$ cat config.mk
export PLATFORM = asap7
export DESIGN_NAME = seg7_scan_mux_flat
export DESIGN_NICKNAME = d
export VERILOG_FILES = /design/src/rtl/seg7_scan_mux_if.sv /design/src/rtl/seg7_scan_mux.sv /design/src/flat_wrapper.sv
export SDC_FILE = /design/constraint.sdc
export NUM_CORES = 1
export LEC_CHECK = 0
export BUFFER_PORTS_ARGS = -buffer_cell BUFx2_ASAP7_75t_R
export CORE_UTILIZATION = 40
export CORNER = TC
export DETAILED_ROUTE_END_ITERATION = 12
export PLACE_DENSITY = 0.6
export REMOVE_ABC_BUFFERS = 1
export SYNTH_ARGS = -nofsm -noshare
export SYNTH_HDL_FRONTEND = slang
export SYNTH_SLANG_ARGS = --single-unit
$ cat constraint.sdc
# times in ps, capacitances in fF
create_clock -name clk -period 440 [get_ports clk]
set_input_delay 44 -clock clk [delete_from_list [all_inputs] [get_ports clk]]
set_output_delay 44 -clock clk [all_outputs]
set_load 5 [all_outputs]
$ cat src/rtl/seg7_scan_mux_if.sv
// Bus between the BCD producer and the 4-digit scanner.
// master: drives the packed BCD value and its strobe, observes the scan outputs.
// slave:  the scanner itself.
interface seg7_scan_mux_if;
    logic [15:0] bcd_in;
    logic        bcd_valid;
    logic [3:0]  q_out;
    logic [3:0]  anode;
    logic [1:0]  digit_sel;
    logic        frame_tick;

    modport master (
        output bcd_in,
        output bcd_valid,
        input  q_out,
        input  anode,
        input  digit_sel,
        input  frame_tick
    );

    modport slave (
        input  bcd_in,
        input  bcd_valid,
        output q_out,
        output anode,
        output digit_sel,
        output frame_tick
    );
endinterface

$ cat src/rtl/seg7_scan_mux.sv
// seg7_scan_mux: time-multiplexed 4-digit scanner feeding one BCD->7-segment decoder.
// A prescaler splits time into digit slots; each slot starts with a short all-anodes-off
// guard to avoid ghosting. Incoming values land in a shadow register and are promoted to
// the display register only at a frame boundary, so a frame never shows a torn value.
// Optional feature: define SEG7_LZ_BLANK_EN for leading-zero suppression on digits 3..1.
module seg7_scan_mux #(
    parameter int REFRESH_DIV  = 100000,
    parameter int BLANK_CYCLES = 1000
) (
    input  logic           clk,
    input  logic           rst_n,
    seg7_scan_mux_if.slave bus
);

    localparam int              CW      = (REFRESH_DIV > 1) ? $clog2(REFRESH_DIV) : 1;
    localparam logic [CW-1:0]   CNT_MAX = CW'(REFRESH_DIV - 1);
    localparam logic [31:0]     BLANK_U = 32'(BLANK_CYCLES);

    logic [CW-1:0] cnt_q, cnt_d;
    logic [1:0]    digit_sel_q, digit_sel_d;
    logic [15:0]   disp_q, disp_d;
    logic [15:0]   shadow_q, shadow_d;
    logic          pending_q, pending_d;
    logic [3:0]    q_out_q, q_out_d;
    logic [3:0]    anode_q, anode_d;
    logic          frame_tick_q, frame_tick_d;

    logic          cnt_wrap;
    logic          frame_end;
    logic          guard_done;
    logic [3:0]    blank_d;

    // Prescaler and digit stepping; the 3->0 wrap of the digit index is the frame boundary.
    always_comb begin
        cnt_wrap    = (cnt_q == CNT_MAX);
        frame_end   = cnt_wrap && (digit_sel_q == 2'd3);
        cnt_d       = cnt_wrap ? '0 : cnt_q + CW'(1);
        digit_sel_d = cnt_wrap ? digit_sel_q + 2'd1 : digit_sel_q;
    end

    // Double buffering: a strobe on the boundary cycle bypasses the shadow register.
    always_comb begin
        disp_d    = disp_q;
        shadow_d  = shadow_q;
        pending_d = pending_q;
        if (frame_end) begin
            if (bus.bcd_valid) begin
                disp_d    = bus.bcd_in;
                shadow_d  = bus.bcd_in;
                pending_d = 1'b0;
            end else if (pending_q) begin
                disp_d    = shadow_q;
                pending_d = 1'b0;
            end
        end else if (bus.bcd_valid) begin
            shadow_d  = bus.bcd_in;
            pending_d = 1'b1;
        end
    end

    // Per-digit blanking mask derived from the value about to be displayed.
    always_comb begin
`ifdef SEG7_LZ_BLANK_EN
        blank_d[3] = (disp_d[15:12] == 4'd0);
        blank_d[2] = (disp_d[15:8]  == 8'd0);
        blank_d[1] = (disp_d[15:4]  == 12'd0);
        blank_d[0] = 1'b0;
`else
        blank_d    = 4'b0000;
`endif
    end

    // Output values from next-state signals so nibble, anode and index stay aligned.
    always_comb begin
        case (digit_sel_d)
            2'd0:    q_out_d = disp_d[3:0];
            2'd1:    q_out_d = disp_d[7:4];
            2'd2:    q_out_d = disp_d[11:8];
            default: q_out_d = disp_d[15:12];
        endcase
        guard_done = (32'(cnt_d) >= BLANK_U);
        anode_d    = 4'b1111;
        for (int i = 0; i < 4; i++) begin
            if ((digit_sel_d == 2'(i)) && guard_done && !blank_d[i]) begin
                anode_d[i] = 1'b0;
            end
        end
        frame_tick_d = (cnt_d == '0) && (digit_sel_d == 2'd0);
    end

    // State and output registers with synchronous active-low reset.
    always_ff @(posedge clk) begin
        if (!rst_n) begin
            cnt_q        <= '0;
            digit_sel_q  <= 2'd0;
            disp_q       <= 16'h0000;
            shadow_q     <= 16'h0000;
            pending_q    <= 1'b0;
            q_out_q      <= 4'd0;
            anode_q      <= 4'b1111;
            frame_tick_q <= 1'b0;
        end else begin
            cnt_q        <= cnt_d;
            digit_sel_q  <= digit_sel_d;
            disp_q       <= disp_d;
            shadow_q     <= shadow_d;
            pending_q    <= pending_d;
            q_out_q      <= q_out_d;
            anode_q      <= anode_d;
            frame_tick_q <= frame_tick_d;
        end
    end

    assign bus.q_out      = q_out_q;
    assign bus.anode      = anode_q;
    assign bus.digit_sel  = digit_sel_q;
    assign bus.frame_tick = frame_tick_q;

endmodule
$ cat src/flat_wrapper.sv
// flat-port wrapper written by rule: the top's interface ports become plain ports
module seg7_scan_mux_flat 
#(
    parameter int REFRESH_DIV  = 100000,
    parameter int BLANK_CYCLES = 1000
)
  (clk, rst_n, bus_bcd_in, bus_bcd_valid, bus_q_out, bus_anode, bus_digit_sel, bus_frame_tick);
  seg7_scan_mux_if bus_i ();
  input  logic clk;
  input  logic rst_n;
  input wire logic [$bits(bus_i.bcd_in)-1:0] bus_bcd_in;
  input wire logic [$bits(bus_i.bcd_valid)-1:0] bus_bcd_valid;
  output wire logic [$bits(bus_i.q_out)-1:0] bus_q_out;
  output wire logic [$bits(bus_i.anode)-1:0] bus_anode;
  output wire logic [$bits(bus_i.digit_sel)-1:0] bus_digit_sel;
  output wire logic [$bits(bus_i.frame_tick)-1:0] bus_frame_tick;
  assign bus_i.bcd_in = bus_bcd_in;
  assign bus_i.bcd_valid = bus_bcd_valid;
  assign bus_q_out = bus_i.q_out;
  assign bus_anode = bus_i.anode;
  assign bus_digit_sel = bus_i.digit_sel;
  assign bus_frame_tick = bus_i.frame_tick;
  seg7_scan_mux #(.REFRESH_DIV(REFRESH_DIV), .BLANK_CYCLES(BLANK_CYCLES)) u_core (.clk(clk), .rst_n(rst_n), .bus(bus_i));
endmodule
# After elaboration in Yosys (flattened, before gate mapping)
# Index checks and enable logic that the tools add are counted.
# Widths: inputs -> output; s select.
[totals]
word_cells = 36
memories = 0
in_bits = 19
out_inout_bits = 11
latchBits = 0
regBits = 61
ram_bits = 0
rom_bits = 0
[op_classes]
mul = 0
bitwise = 1
muxes = 10
n_eq_ne = 5
order_cmp = 1
n_div = 0
n_shift = 0
reduce_logical = 9
addsub = 2
[op_table]
columns = ["cell", "n"]
rows = [
  ["$mux 16", 3],
  ["$add 17x1->17 const B", 1],
  ["$eq 17x17->1 const B", 1],
  ["$ge 17x10->1 const B", 1],
  ["$logic_not 17->1", 1],
  ["$mux 17", 1],
  ["$pmux 4 s3", 1],
  ["$eq 2x2->1 const B", 3],
  ["$logic_and 1x1->1", 6],
  ["$mux 1", 4],
  ["$add 2x1->2 const B", 1],
  ["$eq 2x1->1 const B", 1],
  ["$logic_not 2->1", 1],
  ["$mux 2", 1],
  ["$reduce_or 2->1", 1],
  ["$not 1->1", 1],
]

# Longest topological paths before layout
# Gate-level depths: netlist (run 1).
[logic_depth]
ltp_word = 5
ltp_mapped = 8
ltp_nobuf = 6

# Least setup slack after synthesis (run 1)
# No wires, ideal clock.
[synth_timing]
path_kind = "reg2reg"
start = "register u_core.cnt_q[4]"
end = "register u_core.disp_q[13]"
required_time_ps = 419.8
synth_period_minus_slack_ps = 368.7
slack_ps = 71.3
path_buffers = 3
stages_incl_launch_ff = 9
setup_time_ps = 20.2
t_arrival_ps = 348.5
cell_sequence = "DFFHQNx1 > OR5x1 > BUFx3 > OR4x1 > OR4x1 > BUFx3 > BUFx2 > NAND2x1 > OA211x2"
[synth_via]
elab_chain_len = 3
[synth_rtl]
columns = ["element", "line_no", "rtl"]
rows = [
  ["start, declared", "seg7_scan_mux.sv:19", "logic [CW-1:0] cnt_q, cnt_d;"],
  ["start signal, assigned", "seg7_scan_mux.sv:103", "cnt_q <= cnt_d;"],
  ["$eq 17x17->1", "seg7_scan_mux.sv:35", "cnt_wrap = (cnt_q == CNT_MAX);"],
  ["$logic_and 1x1->1", "seg7_scan_mux.sv:36", "frame_end = cnt_wrap && (digit_sel_q == 2'd3);"],
  ["$mux 16", "seg7_scan_mux.sv:46", "if (frame_end) begin"],
  ["end signal, assigned", "seg7_scan_mux.sv:105", "disp_q <= disp_d;"],
  ["end, declared", "seg7_scan_mux.sv:21", "logic [15:0] disp_q, disp_d;"],
]
# No other way between the ends.
# A chain may end at the register's enable or synchronous reset.

# Worst setup path in the final report (run 1)
[layout_timing]
start = "register u_core.cnt_q[4]"
end = "register u_core.q_out_q[1] (netlist: u_core.bus.q_out[1])"
[layout_via]
elab_chain_len = 4
elab_cells_between_ends = 8
[layout_rtl]
columns = ["element", "line_no", "rtl"]
rows = [
  ["$eq 17x17->1 *", "seg7_scan_mux.sv:35", ""],
  ["$mux 2 or $logic_and 1x1->1 (tied branches)", "seg7_scan_mux.sv:38, seg7_scan_mux.sv:36", ""],
  ["$eq 2x2->1 (tied with other cells)", "seg7_scan_mux.sv:75", "case (digit_sel_d)"],
  ["$pmux 4 s3 *", "seg7_scan_mux.sv:75", ""],
  ["end signal, assigned", "seg7_scan_mux.sv:108", "q_out_q <= q_out_d;"],
  ["end, declared", "seg7_scan_mux.sv:24", "logic [3:0] q_out_q, q_out_d;"],
]
# Mark *: on every way between the ends. The rest lies on a longest branch, timed or not.

==> run metrics, run 1 <==
Clock Path Buffers 2; Antenna Nets Post-Route 0; Critical Path AT 453 ps; hold-fix buffers at CTS 0; XOR/XNOR share of the synthesized area 0.02646; Vias 2713; share of the synthesized area in the top cell type 0.4192; ANT cells 0; r2r startpoint u_core.cnt_q[4]; startpoint types flop; fin. max-slew vios 0; Final Wtd Congestion 0.5194; Synth Flop Type DFFHQNx1; post-CTS setup buffers 0; first-pass GRT wire length 1195 um; clock skew 5.444 ps; min Tclk post-route 394.2 ps; DR pass1 iterations 3; Highest Clock Rate 2537 MHz; # H-tree levels 3; Die Span Y 12.30 um; Routed WL 710 um; total gr overflow 0; synth cell count leaders 61 x DFFHQNx1, 42 x NAND2x1, 24 x AND2x2, 24 x INVx1, 22 x AND3x1; core region area 102.5 sq um; Buffers on Ports 29; IO Count 30; largest fanout on the critical path 32; initial core utilization 0.4139; sequential share of the synthesized area 0.4192; fin crit share 0.8959; total negative slack 0 ps; R2R depth 7; HPWL Detailed 499.7 um; Hold Crit Class in -> reg; final worst setup slack 45.81 ps; flops & latches, synth 61; status complete, no violations; Leakage 43.10 nW; DIE AREA 151.3 sq um; DRT iter0 DRCs 94; adder-cell share of the synthesized area 0; CP Data Required Time 499 ps; largest family of logic cells by synthesized area simple AND/OR/NAND/NOR gates; Compound-Gate Fraction of Synth Area 0.1694; Netlist cell types 30; Nets 361; Worst setup EP type flop; Pwr per Cell Area 6914 nW/um^2; Die Wd 12.30 um; post-synth top area cell DFFHQNx1; Hold Path Origin bus_bcd_valid; area delta synth->final 11.79%; share of layout cells above drive strength 1 0.3977; Mapped Avg Cell Area 0.1330 sq um; CTS tree done; gr usage total 0.06156; Synth Cell Area 42.43 sq um; post-CTS resize count 0; vias in the first global route 2564; Filler Cells Inserted 532; Setup crit start u_core.cnt_q[4]; clock root buffer BUFx2; Max-Cap Viols 0; worst-margin pin slew 186.1 ps; Num CTS Buffers 9; synth top area cells DFFHQNx1 42%, NAND2x1 8.7%, OA21x2 5.1%; final hold violations 0; drt drc 0; max_slew headroom 0.4184; critical path class reg -> reg; row cnt 37; RSZ-0062 raised after global routing false; peak supply drop 0.002999 V; top-count cell post-synth DFFHQNx1; post-synthesis instance total 319; clock transition at the registers of the reported paths 31 ps; Yosys warning total 1; ys async rst share 0; pin count of the biggest net entering global routing 55; clk sink count 61; average wire per standard cell 1.686 um; via-per-instance ratio 6.444; worst-skew pair later-pin latency 63 ps; post-synthesis simple-gate area fraction 0.3234; Hold Path Depth 3; Setup-failing EPs final 0; hold slack final 13.48 ps; dpl ws 56.92 ps
[layout make-up]
cell class                 count  area, sq um  share of cell area
tap                           74        2.158             0.04550
inverter                      24        1.050             0.02213
timing repair buffer          32        2.435             0.05134
clock buffer                  16        1.968             0.04150
sequential                    61        17.79              0.3750
multi-input combinational    214        22.03              0.4645
[cell usage in the layout, fill, tap and decap left out, types with 2 or more instances in the layout]
master    netlist  final
OA211x2        11     11
BUFx2          17     38
XNOR2x2         4      4
BUFx4f          0      4
BUFx10          0      2
XOR2x2          3      3
AND2x2         24     24
AO33x2          4      4
OA21x2         21     21
BUFx3           2      2
AND5x1          2      2
OAI21x1         7      7
NAND2x1        42     42
AND4x1          3      3
NOR3x1          3      3
OR2x2          17     17
INVx1          24     24
AO21x1          6      6
DFFHQNx1       61     61
NOR2x1         13     13
OA31x2          4      4
OR3x1           7      7
AND3x1         22     22
OR4x1          10     10
OR5x1           5      5
[critical path, cell delays in order, from the launching register on]
cell      delay [ps]
DFFHQNx1          71
OR5x1             75
OR4x1             59
OR4x1             45
BUFx6f            27
OR2x2             34
AO33x2            40
OA31x2            24
[through the flow]
step | util | instances | cell area, sq um | power [mW]
2_1_floorplan | - | 299 | 40.87 | 0.1904
3_3_place_gp | 0.4435 | 405 | 45.46 | 0.1970
3_5_place_dp | 0.4435 | 405 | 45.46 | 0.1971
4_1_cts | 0.4627 | 421 | 47.43 | 0.3297
5_1_grt | 0.4627 | 421 | 47.43 | 0.3376
6_report | 0.4627 | 421 | 47.43 | 0.3279
[final timing paths]
| check | end | slack [ps] |
|---|---|---|
| worst min register to register | u_core.disp_q[0] | 63 |
| worst max register to register | u_core.bus.q_out[1] | 46 |
| worst min-delay path | u_core.shadow_q[4] | 13 |
| worst max-delay path | u_core.bus.q_out[1] | 46 |
[power breakdown]
| part | leakage (nW) | internal [mW] | total, mW | switching [mW] |
|---|---|---|---|---|
| combinational | 27.1 | 0.0110 | 0.0207 | 0.00962 |
| sequential | 13.5 | 0.167 | 0.169 | 0.00247 |
| clock | 2.49 | 0.0781 | 0.138 | 0.0600 |
[routing by layer]
layer,wire length [um],part of all wire,track usage
M2,325,0.46,0.1452
M3,324,0.46,0.1108
M4,31,0.044,0.01861
M5,29,0.041,0.02886
M6,0,0,0
M7,0,0,0
[cell families (layout without fill, tap and decap cells)]
logic type                after synthesis  in the layout
buffers and inverters                  44             72
AOI/OAI and AO/OA                      58             58
DFF                                    61             61
xor gates and xnor gates                7              7
and+or+nand+nor                       149            149
[flip-flops by register name, summed over array words and instances, names as in the netlist]
signal / count
u_core.bus.frame_tick: 1
u_core.disp_q: 16
u_core.cnt_q: 17
u_core.bus.q_out: 4
u_core.shadow_q: 16
u_core.bus.digit_sel: 2
u_core.pending_q: 1
u_core.bus.anode: 4
No activity file was read; power rests on OpenSTA's default activity.
==> run 2, diff against run 1 <==
--- a/config.mk
+++ b/config.mk
@@ -6,10 +6,10 @@
 export NUM_CORES = 1
 export LEC_CHECK = 0
 export BUFFER_PORTS_ARGS = -buffer_cell BUFx2_ASAP7_75t_R
-export CORE_UTILIZATION = 40
+export CORE_UTILIZATION = 30
 export CORNER = TC
 export DETAILED_ROUTE_END_ITERATION = 12
-export PLACE_DENSITY = 0.6
+export PLACE_DENSITY = 0.49
 export REMOVE_ABC_BUFFERS = 1
 export SYNTH_ARGS = -nofsm -noshare
 export SYNTH_HDL_FRONTEND = slang
==> run metrics, run 2 (same netlist as run 1, synthesis figures left out) <==
Net Sw Power 67.48 uW (-6.4%); Highest Clock Rate 2608 MHz (+2.8%); clk sink count 61 (unchanged); critical path class reg -> reg; ANT cells 0 (unchanged); register with the most flip-flops u_core.cnt_q; register area 17.79 sq um (unchanged); Antenna Nets Post-Route 0 (unchanged); CTS tree done; first-pass GRT wire length 1203 um (+0.67%); Critical Path AT 439 ps (-14 ps); status complete, no violations; total negative slack 0 ps (unchanged); Nets 362 (+0.28%); Sequential Power Share 0.539 (+0.023); startpoint types flop; area delta synth->final 11.99%; via-per-instance ratio 6.292 (-2.4%); P_int 248.0 uW (-3.0%); Die Wd 13.89 um (+13%); worst-margin pin slew 114.2 ps (-71.94 ps); Filler Cells Inserted 670 (+26%); gr usage total 0.04945 (-0.01211); max reg flops 17 (unchanged); peak supply drop 0.001373 V (-54%); HPWL Detailed 525.2 um (+5.1%); design area 47.52 sq um (+0.18%); total gr overflow 0 (unchanged); fin. max-slew vios 0 (unchanged); clock skew 3.215 ps (-2.229 ps); final hold violations 0 (unchanged); clock root buffer BUFx4; Max-Cap Viols 0 (unchanged); Largest regs u_core.cnt_q x17, u_core.disp_q x16, u_core.shadow_q x16; Clock Path Buffers 2 (unchanged); DP Cell Count 418 (+3.2%); commonest cells after routing, fill and taps aside 61 x DFFHQNx1, 42 x NAND2x1, 31 x BUFx2, 24 x INVx1, 24 x AND2x2; clock transition at the registers of the reported paths 20 ps (-12 ps); max_slew headroom 0.6432 (+0.2248); Die Span Y 13.89 um (+13%); Routed WL 746 um (+5.1%); row cnt 43 (+16%); area post-placement 45.84 sq um (+0.83%); Leakage 42.64 nW (-1.1%); drt drc 0 (unchanged); # H-tree levels 3 (unchanged); Buffers on Ports 29 (unchanged); Worst setup EP type flop; vias in the first global route 2571 (+0.27%); fin cells 432 (+2.6%); share of layout cells above drive strength 1 0.3960 (-0.001741); Final Wtd Congestion 0.5398 (+3.9%); Tot Pwr 315.5 uW (-3.8%); Pwr per Cell Area 6640 nW/um^2 (-4.0%); largest fanout on the critical path 32 (unchanged); DR pass1 iterations 3 (unchanged); fin crit share 0.8715 (-0.02440); most common cell after layout, fill and taps aside DFFHQNx1; Util after Layout 0.3461 (-0.1167); Sw Share 0.2139 (-0.006031); Setup-failing EPs final 0 (unchanged); CP Data Required Time 496 ps (-3 ps); core region area 137.3 sq um (+34%); average wire per standard cell 1.727 um (+2.4%); min Tclk post-route 383.5 ps (-10.73 ps); Num CTS Buffers 9 (unchanged); DIE AREA 193.0 sq um (+28%); Logic pwr share 0.066 (+0.003); Clk pwr share 0.395 (-0.026); pin count of the biggest net entering global routing 33 (-40%); IO Count 30 (unchanged); Hold Crit Class in -> reg; DRT iter0 DRCs 39 (-59%); Multi-input gate area 22.03 sq um (unchanged); post-CTS setup buffers 0 (unchanged); hold-fix buffers at CTS 0 (unchanged); post-CTS resize count 0 (unchanged); RSZ-0062 raised after global routing false; initial core utilization 0.3090 (-0.1049); Vias 2718 (+0.18%); worst-skew pair later-pin latency 60 ps (-2 ps)
## run 2: metrics by stage
step | hold WS (ps) | worst slack (ps)
3_3_place_gp | 64.14 | 70.18
5_1_grt | 16.88 | 45.91
6_report | 19.42 | 56.55
2_1_floorplan | 45.85 | 11.53
4_1_cts | 17.51 | 60.60
3_5_place_dp | 63.80 | 64.65
## run 2: power groups by stage
stage	clock [mW]	combinational (mW)	sequential, mW
2_1_floorplan	0	0.0143	0.176
3_3_place_gp	0	0.0211	0.176
3_5_place_dp	0	0.0210	0.176
4_1_cts	0.127	0.0212	0.170
5_1_grt	0.133	0.0222	0.170
6_report	0.125	0.0208	0.170
## run 2: final cells by class
cell class                 count  area share
clock buffer                  14     0.03529
inverter                      24     0.02209
multi-input combinational    214      0.4636
sequential                    61      0.3743
tap                           86     0.05278
timing repair buffer          33     0.05186
## run 2: path summary, 6_finish.rpt
path / start / end / slack (ps) / cells after the start
worst max-delay path: u_core.cnt_q[4] / u_core.bus.q_out[2] / 57 / 7
worst min-delay path: bus_bcd_valid / u_core.shadow_q[4] / 19 / 3
worst max register to register: u_core.cnt_q[4] / u_core.bus.q_out[2] / 57 / 7
worst min register to register: u_core.disp_q[0] / u_core.disp_q[0] / 64 / 2
## run 2: worst max-delay path, cell delays in order, from the launching register on
cell and delay (ps):
DFFHQNx1 69, OR5x1 57, OR4x1 54, OR4x1 42
BUFx3 42, OR2x2 38, AO33x2 40, OA31x2 24
## run 2: routing by layer
metal | track usage | routed length, um | vias to the layer above
M6 | 0 | 0 | 0
M3 | 0.08220 | 311 | 102
M1 | - | - | 1135
M7 | 0 | 0 | -
M4 | 0.01334 | 41 | 25
M5 | 0.02568 | 30 | 0
M2 | 0.1241 | 362 | 1456
==> run 3, diff against run 2 <==
--- a/config.mk
+++ b/config.mk
@@ -6,10 +6,10 @@
 export NUM_CORES = 1
 export LEC_CHECK = 0
 export BUFFER_PORTS_ARGS = -buffer_cell BUFx2_ASAP7_75t_R
-export CORE_UTILIZATION = 30
+export CORE_UTILIZATION = 55
 export CORNER = TC
 export DETAILED_ROUTE_END_ITERATION = 12
-export PLACE_DENSITY = 0.49
+export PLACE_DENSITY = 0.77
 export REMOVE_ABC_BUFFERS = 1
 export SYNTH_ARGS = -nofsm -noshare
 export SYNTH_HDL_FRONTEND = slang
==> run metrics, run 3 (same netlist as run 1, synthesis figures left out) <==
worst reg2reg endpoint u_core.bus.q_out[1]; Hold Crit Class in -> reg; Filler Cells Inserted 409 (-39%); hold-fix buffers at CTS 0 (unchanged); critical path class reg -> reg; Worst setup EP type flop; register area 17.79 sq um (unchanged); Multi-input gate area 22.03 sq um (unchanged); Final Wtd Congestion 0.5887 (+9.1%); Nets 362 (unchanged); Die Wd 10.78 um (-22%); max_slew headroom 0.6704 (+0.02715); clock transition at the registers of the reported paths 33 ps (+13 ps); worst-skew pair later-pin latency 62 ps (+2 ps); Clock Path Buffers 2 (unchanged); design area 47.33 sq um (-0.40%); startpoint types flop; ANT cells 0 (unchanged); DRT iter0 DRCs 83 (+110%); Num CTS Buffers 9 (unchanged); pin count of the biggest net entering global routing 44 (+33%); Vias 2748 (+1.1%); initial core utilization 0.5613 (+0.2523); Highest Clock Rate 2711 MHz (+4.0%); Setup-failing EPs final 0 (unchanged); CTS tree done; largest fanout on the critical path 32 (unchanged); Leakage 43.44 nW (+1.9%); commonest cells after routing, fill and taps aside 61 x DFFHQNx1, 42 x NAND2x1, 38 x BUFx2, 24 x INVx1, 24 x AND2x2; DIE AREA 116.3 sq um (-40%); # H-tree levels 3 (unchanged); first-pass GRT wire length 1175 um (-2.3%); max reg flops 17 (unchanged); area post-placement 45.26 sq um (-1.3%); Util after Layout 0.6262 (+0.2801); flop-to-flop setup slack 71 ps (+15 ps); min Tclk post-route 368.8 ps (-14.63 ps); via-per-instance ratio 6.670 (+6.0%); r2r startpoint u_core.cnt_q[4]; HPWL Detailed 504.4 um (-4.0%); worst setup path end u_core.bus.q_out[1]; M3 wire length 331 um (+6.4%); worst-margin pin slew 105.5 ps (-8.688 ps); total negative slack 0 ps (unchanged); most common cell after layout, fill and taps aside DFFHQNx1; drt drc 0 (unchanged); share of layout cells above drive strength 1 0.3994 (+0.003472); total gr overflow 0 (unchanged); final hold violations 0 (unchanged); Die Span Y 10.78 um (-22%); peak supply drop 0.003402 V (+150%); average wire per standard cell 1.692 um (-2.0%); post-CTS setup buffers 0 (unchanged); Pwr per Cell Area 7073 nW/um^2 (+6.5%); R2R depth 7 (unchanged); DR WL M4 55 um (+34%); vias in the first global route 2698 (+4.9%); IO Count 30 (unchanged); Critical Path AT 429 ps (-10 ps); Top Metal Used M5; Antenna Nets Post-Route 0 (unchanged); area delta synth->final 11.55%; clk sink count 61 (unchanged); DR pass1 iterations 4 (+1); gr usage total 0.07984 (+0.03039); register with the most flip-flops u_core.cnt_q; clock root buffer BUFx2; fin crit share 0.8382 (-0.03324); status complete, no violations; fin. max-slew vios 0 (unchanged); clock skew 5.768 ps (+2.553 ps); Buffers on Ports 29 (unchanged); Setup crit start u_core.cnt_q[4]; Largest regs u_core.cnt_q x17, u_core.disp_q x16, u_core.shadow_q x16; M2 wire length 289 um (-20%); RSZ-0062 raised after global routing false; Routed WL 697 um (-6.6%); post-CTS resize count 0 (unchanged); CP Data Required Time 501 ps (+5 ps); Tot Pwr 334.8 uW (+6.1%); Max-Cap Viols 0 (unchanged); core region area 75.58 sq um (-45%); row cnt 32 (-26%)
## run 3: cell count changes in the layout (fill, tap and decap cells not counted), sizes merged
| cell | change |
|---|---|
| BUF | -1 |
| INV | +3 |
## run 3: how the worst min path moves through the flow
stage                    endpoint              from  depth (start not counted)  slack [ps]
6_report       u_core.shadow_q[4]     bus_bcd_valid                          3          14
5_1_grt        u_core.shadow_q[4]     bus_bcd_valid                          3           9
4_1_cts        u_core.shadow_q[4]     bus_bcd_valid                          3          12
3_5_place_dp     u_core.disp_q[0]  u_core.disp_q[0]                          2          64
3_3_place_gp     u_core.disp_q[0]  u_core.disp_q[0]                          2          63
2_1_floorplan    u_core.cnt_q[10]             rst_n                          1          46
## run 3: per-stage QoR
step	instances	worst slack (ps)	hold slack, ps
2_1_floorplan	299	11.53	45.85
3_3_place_gp	396	85.77	63.09
3_5_place_dp	396	77.73	64.10
4_1_cts	412	75.67	12.33
5_1_grt	412	62.20	8.733
6_report	412	71.17	14.02
## run 3: cell type report
type / count / share of cell area
tap: 64 / 0.03943
clock buffer: 13 / 0.03913
sequential: 61 / 0.3758
timing repair buffer: 33 / 0.05330
inverter: 24 / 0.02218
multi-input combinational: 214 / 0.4655
clock inverter: 3 / 0.004621
## run 3: worst max-delay path, stage by stage (launching register included)
cell and delay [ps]:
DFFHQNx1 73, OR5x1 59, OR4x1 56, OR4x1 45, BUFx6f 32, OR2x2 32, AO33x2 40, OA31x2 24
## run 3: layer usage
metal	vias to the layer above	GRT usage
M2	1464	0.1874
M1	1137	-
M3	122	0.1501
M5	0	0.03074
M6	0	0
M7	-	0
M4	25	0.02353
## run 3: report_power, final
group	switching, mW	internal, mW
sequential	0.00250	0.167
combinational	0.00960	0.0111
clock	0.0633	0.0816
total	0.0754	0.259
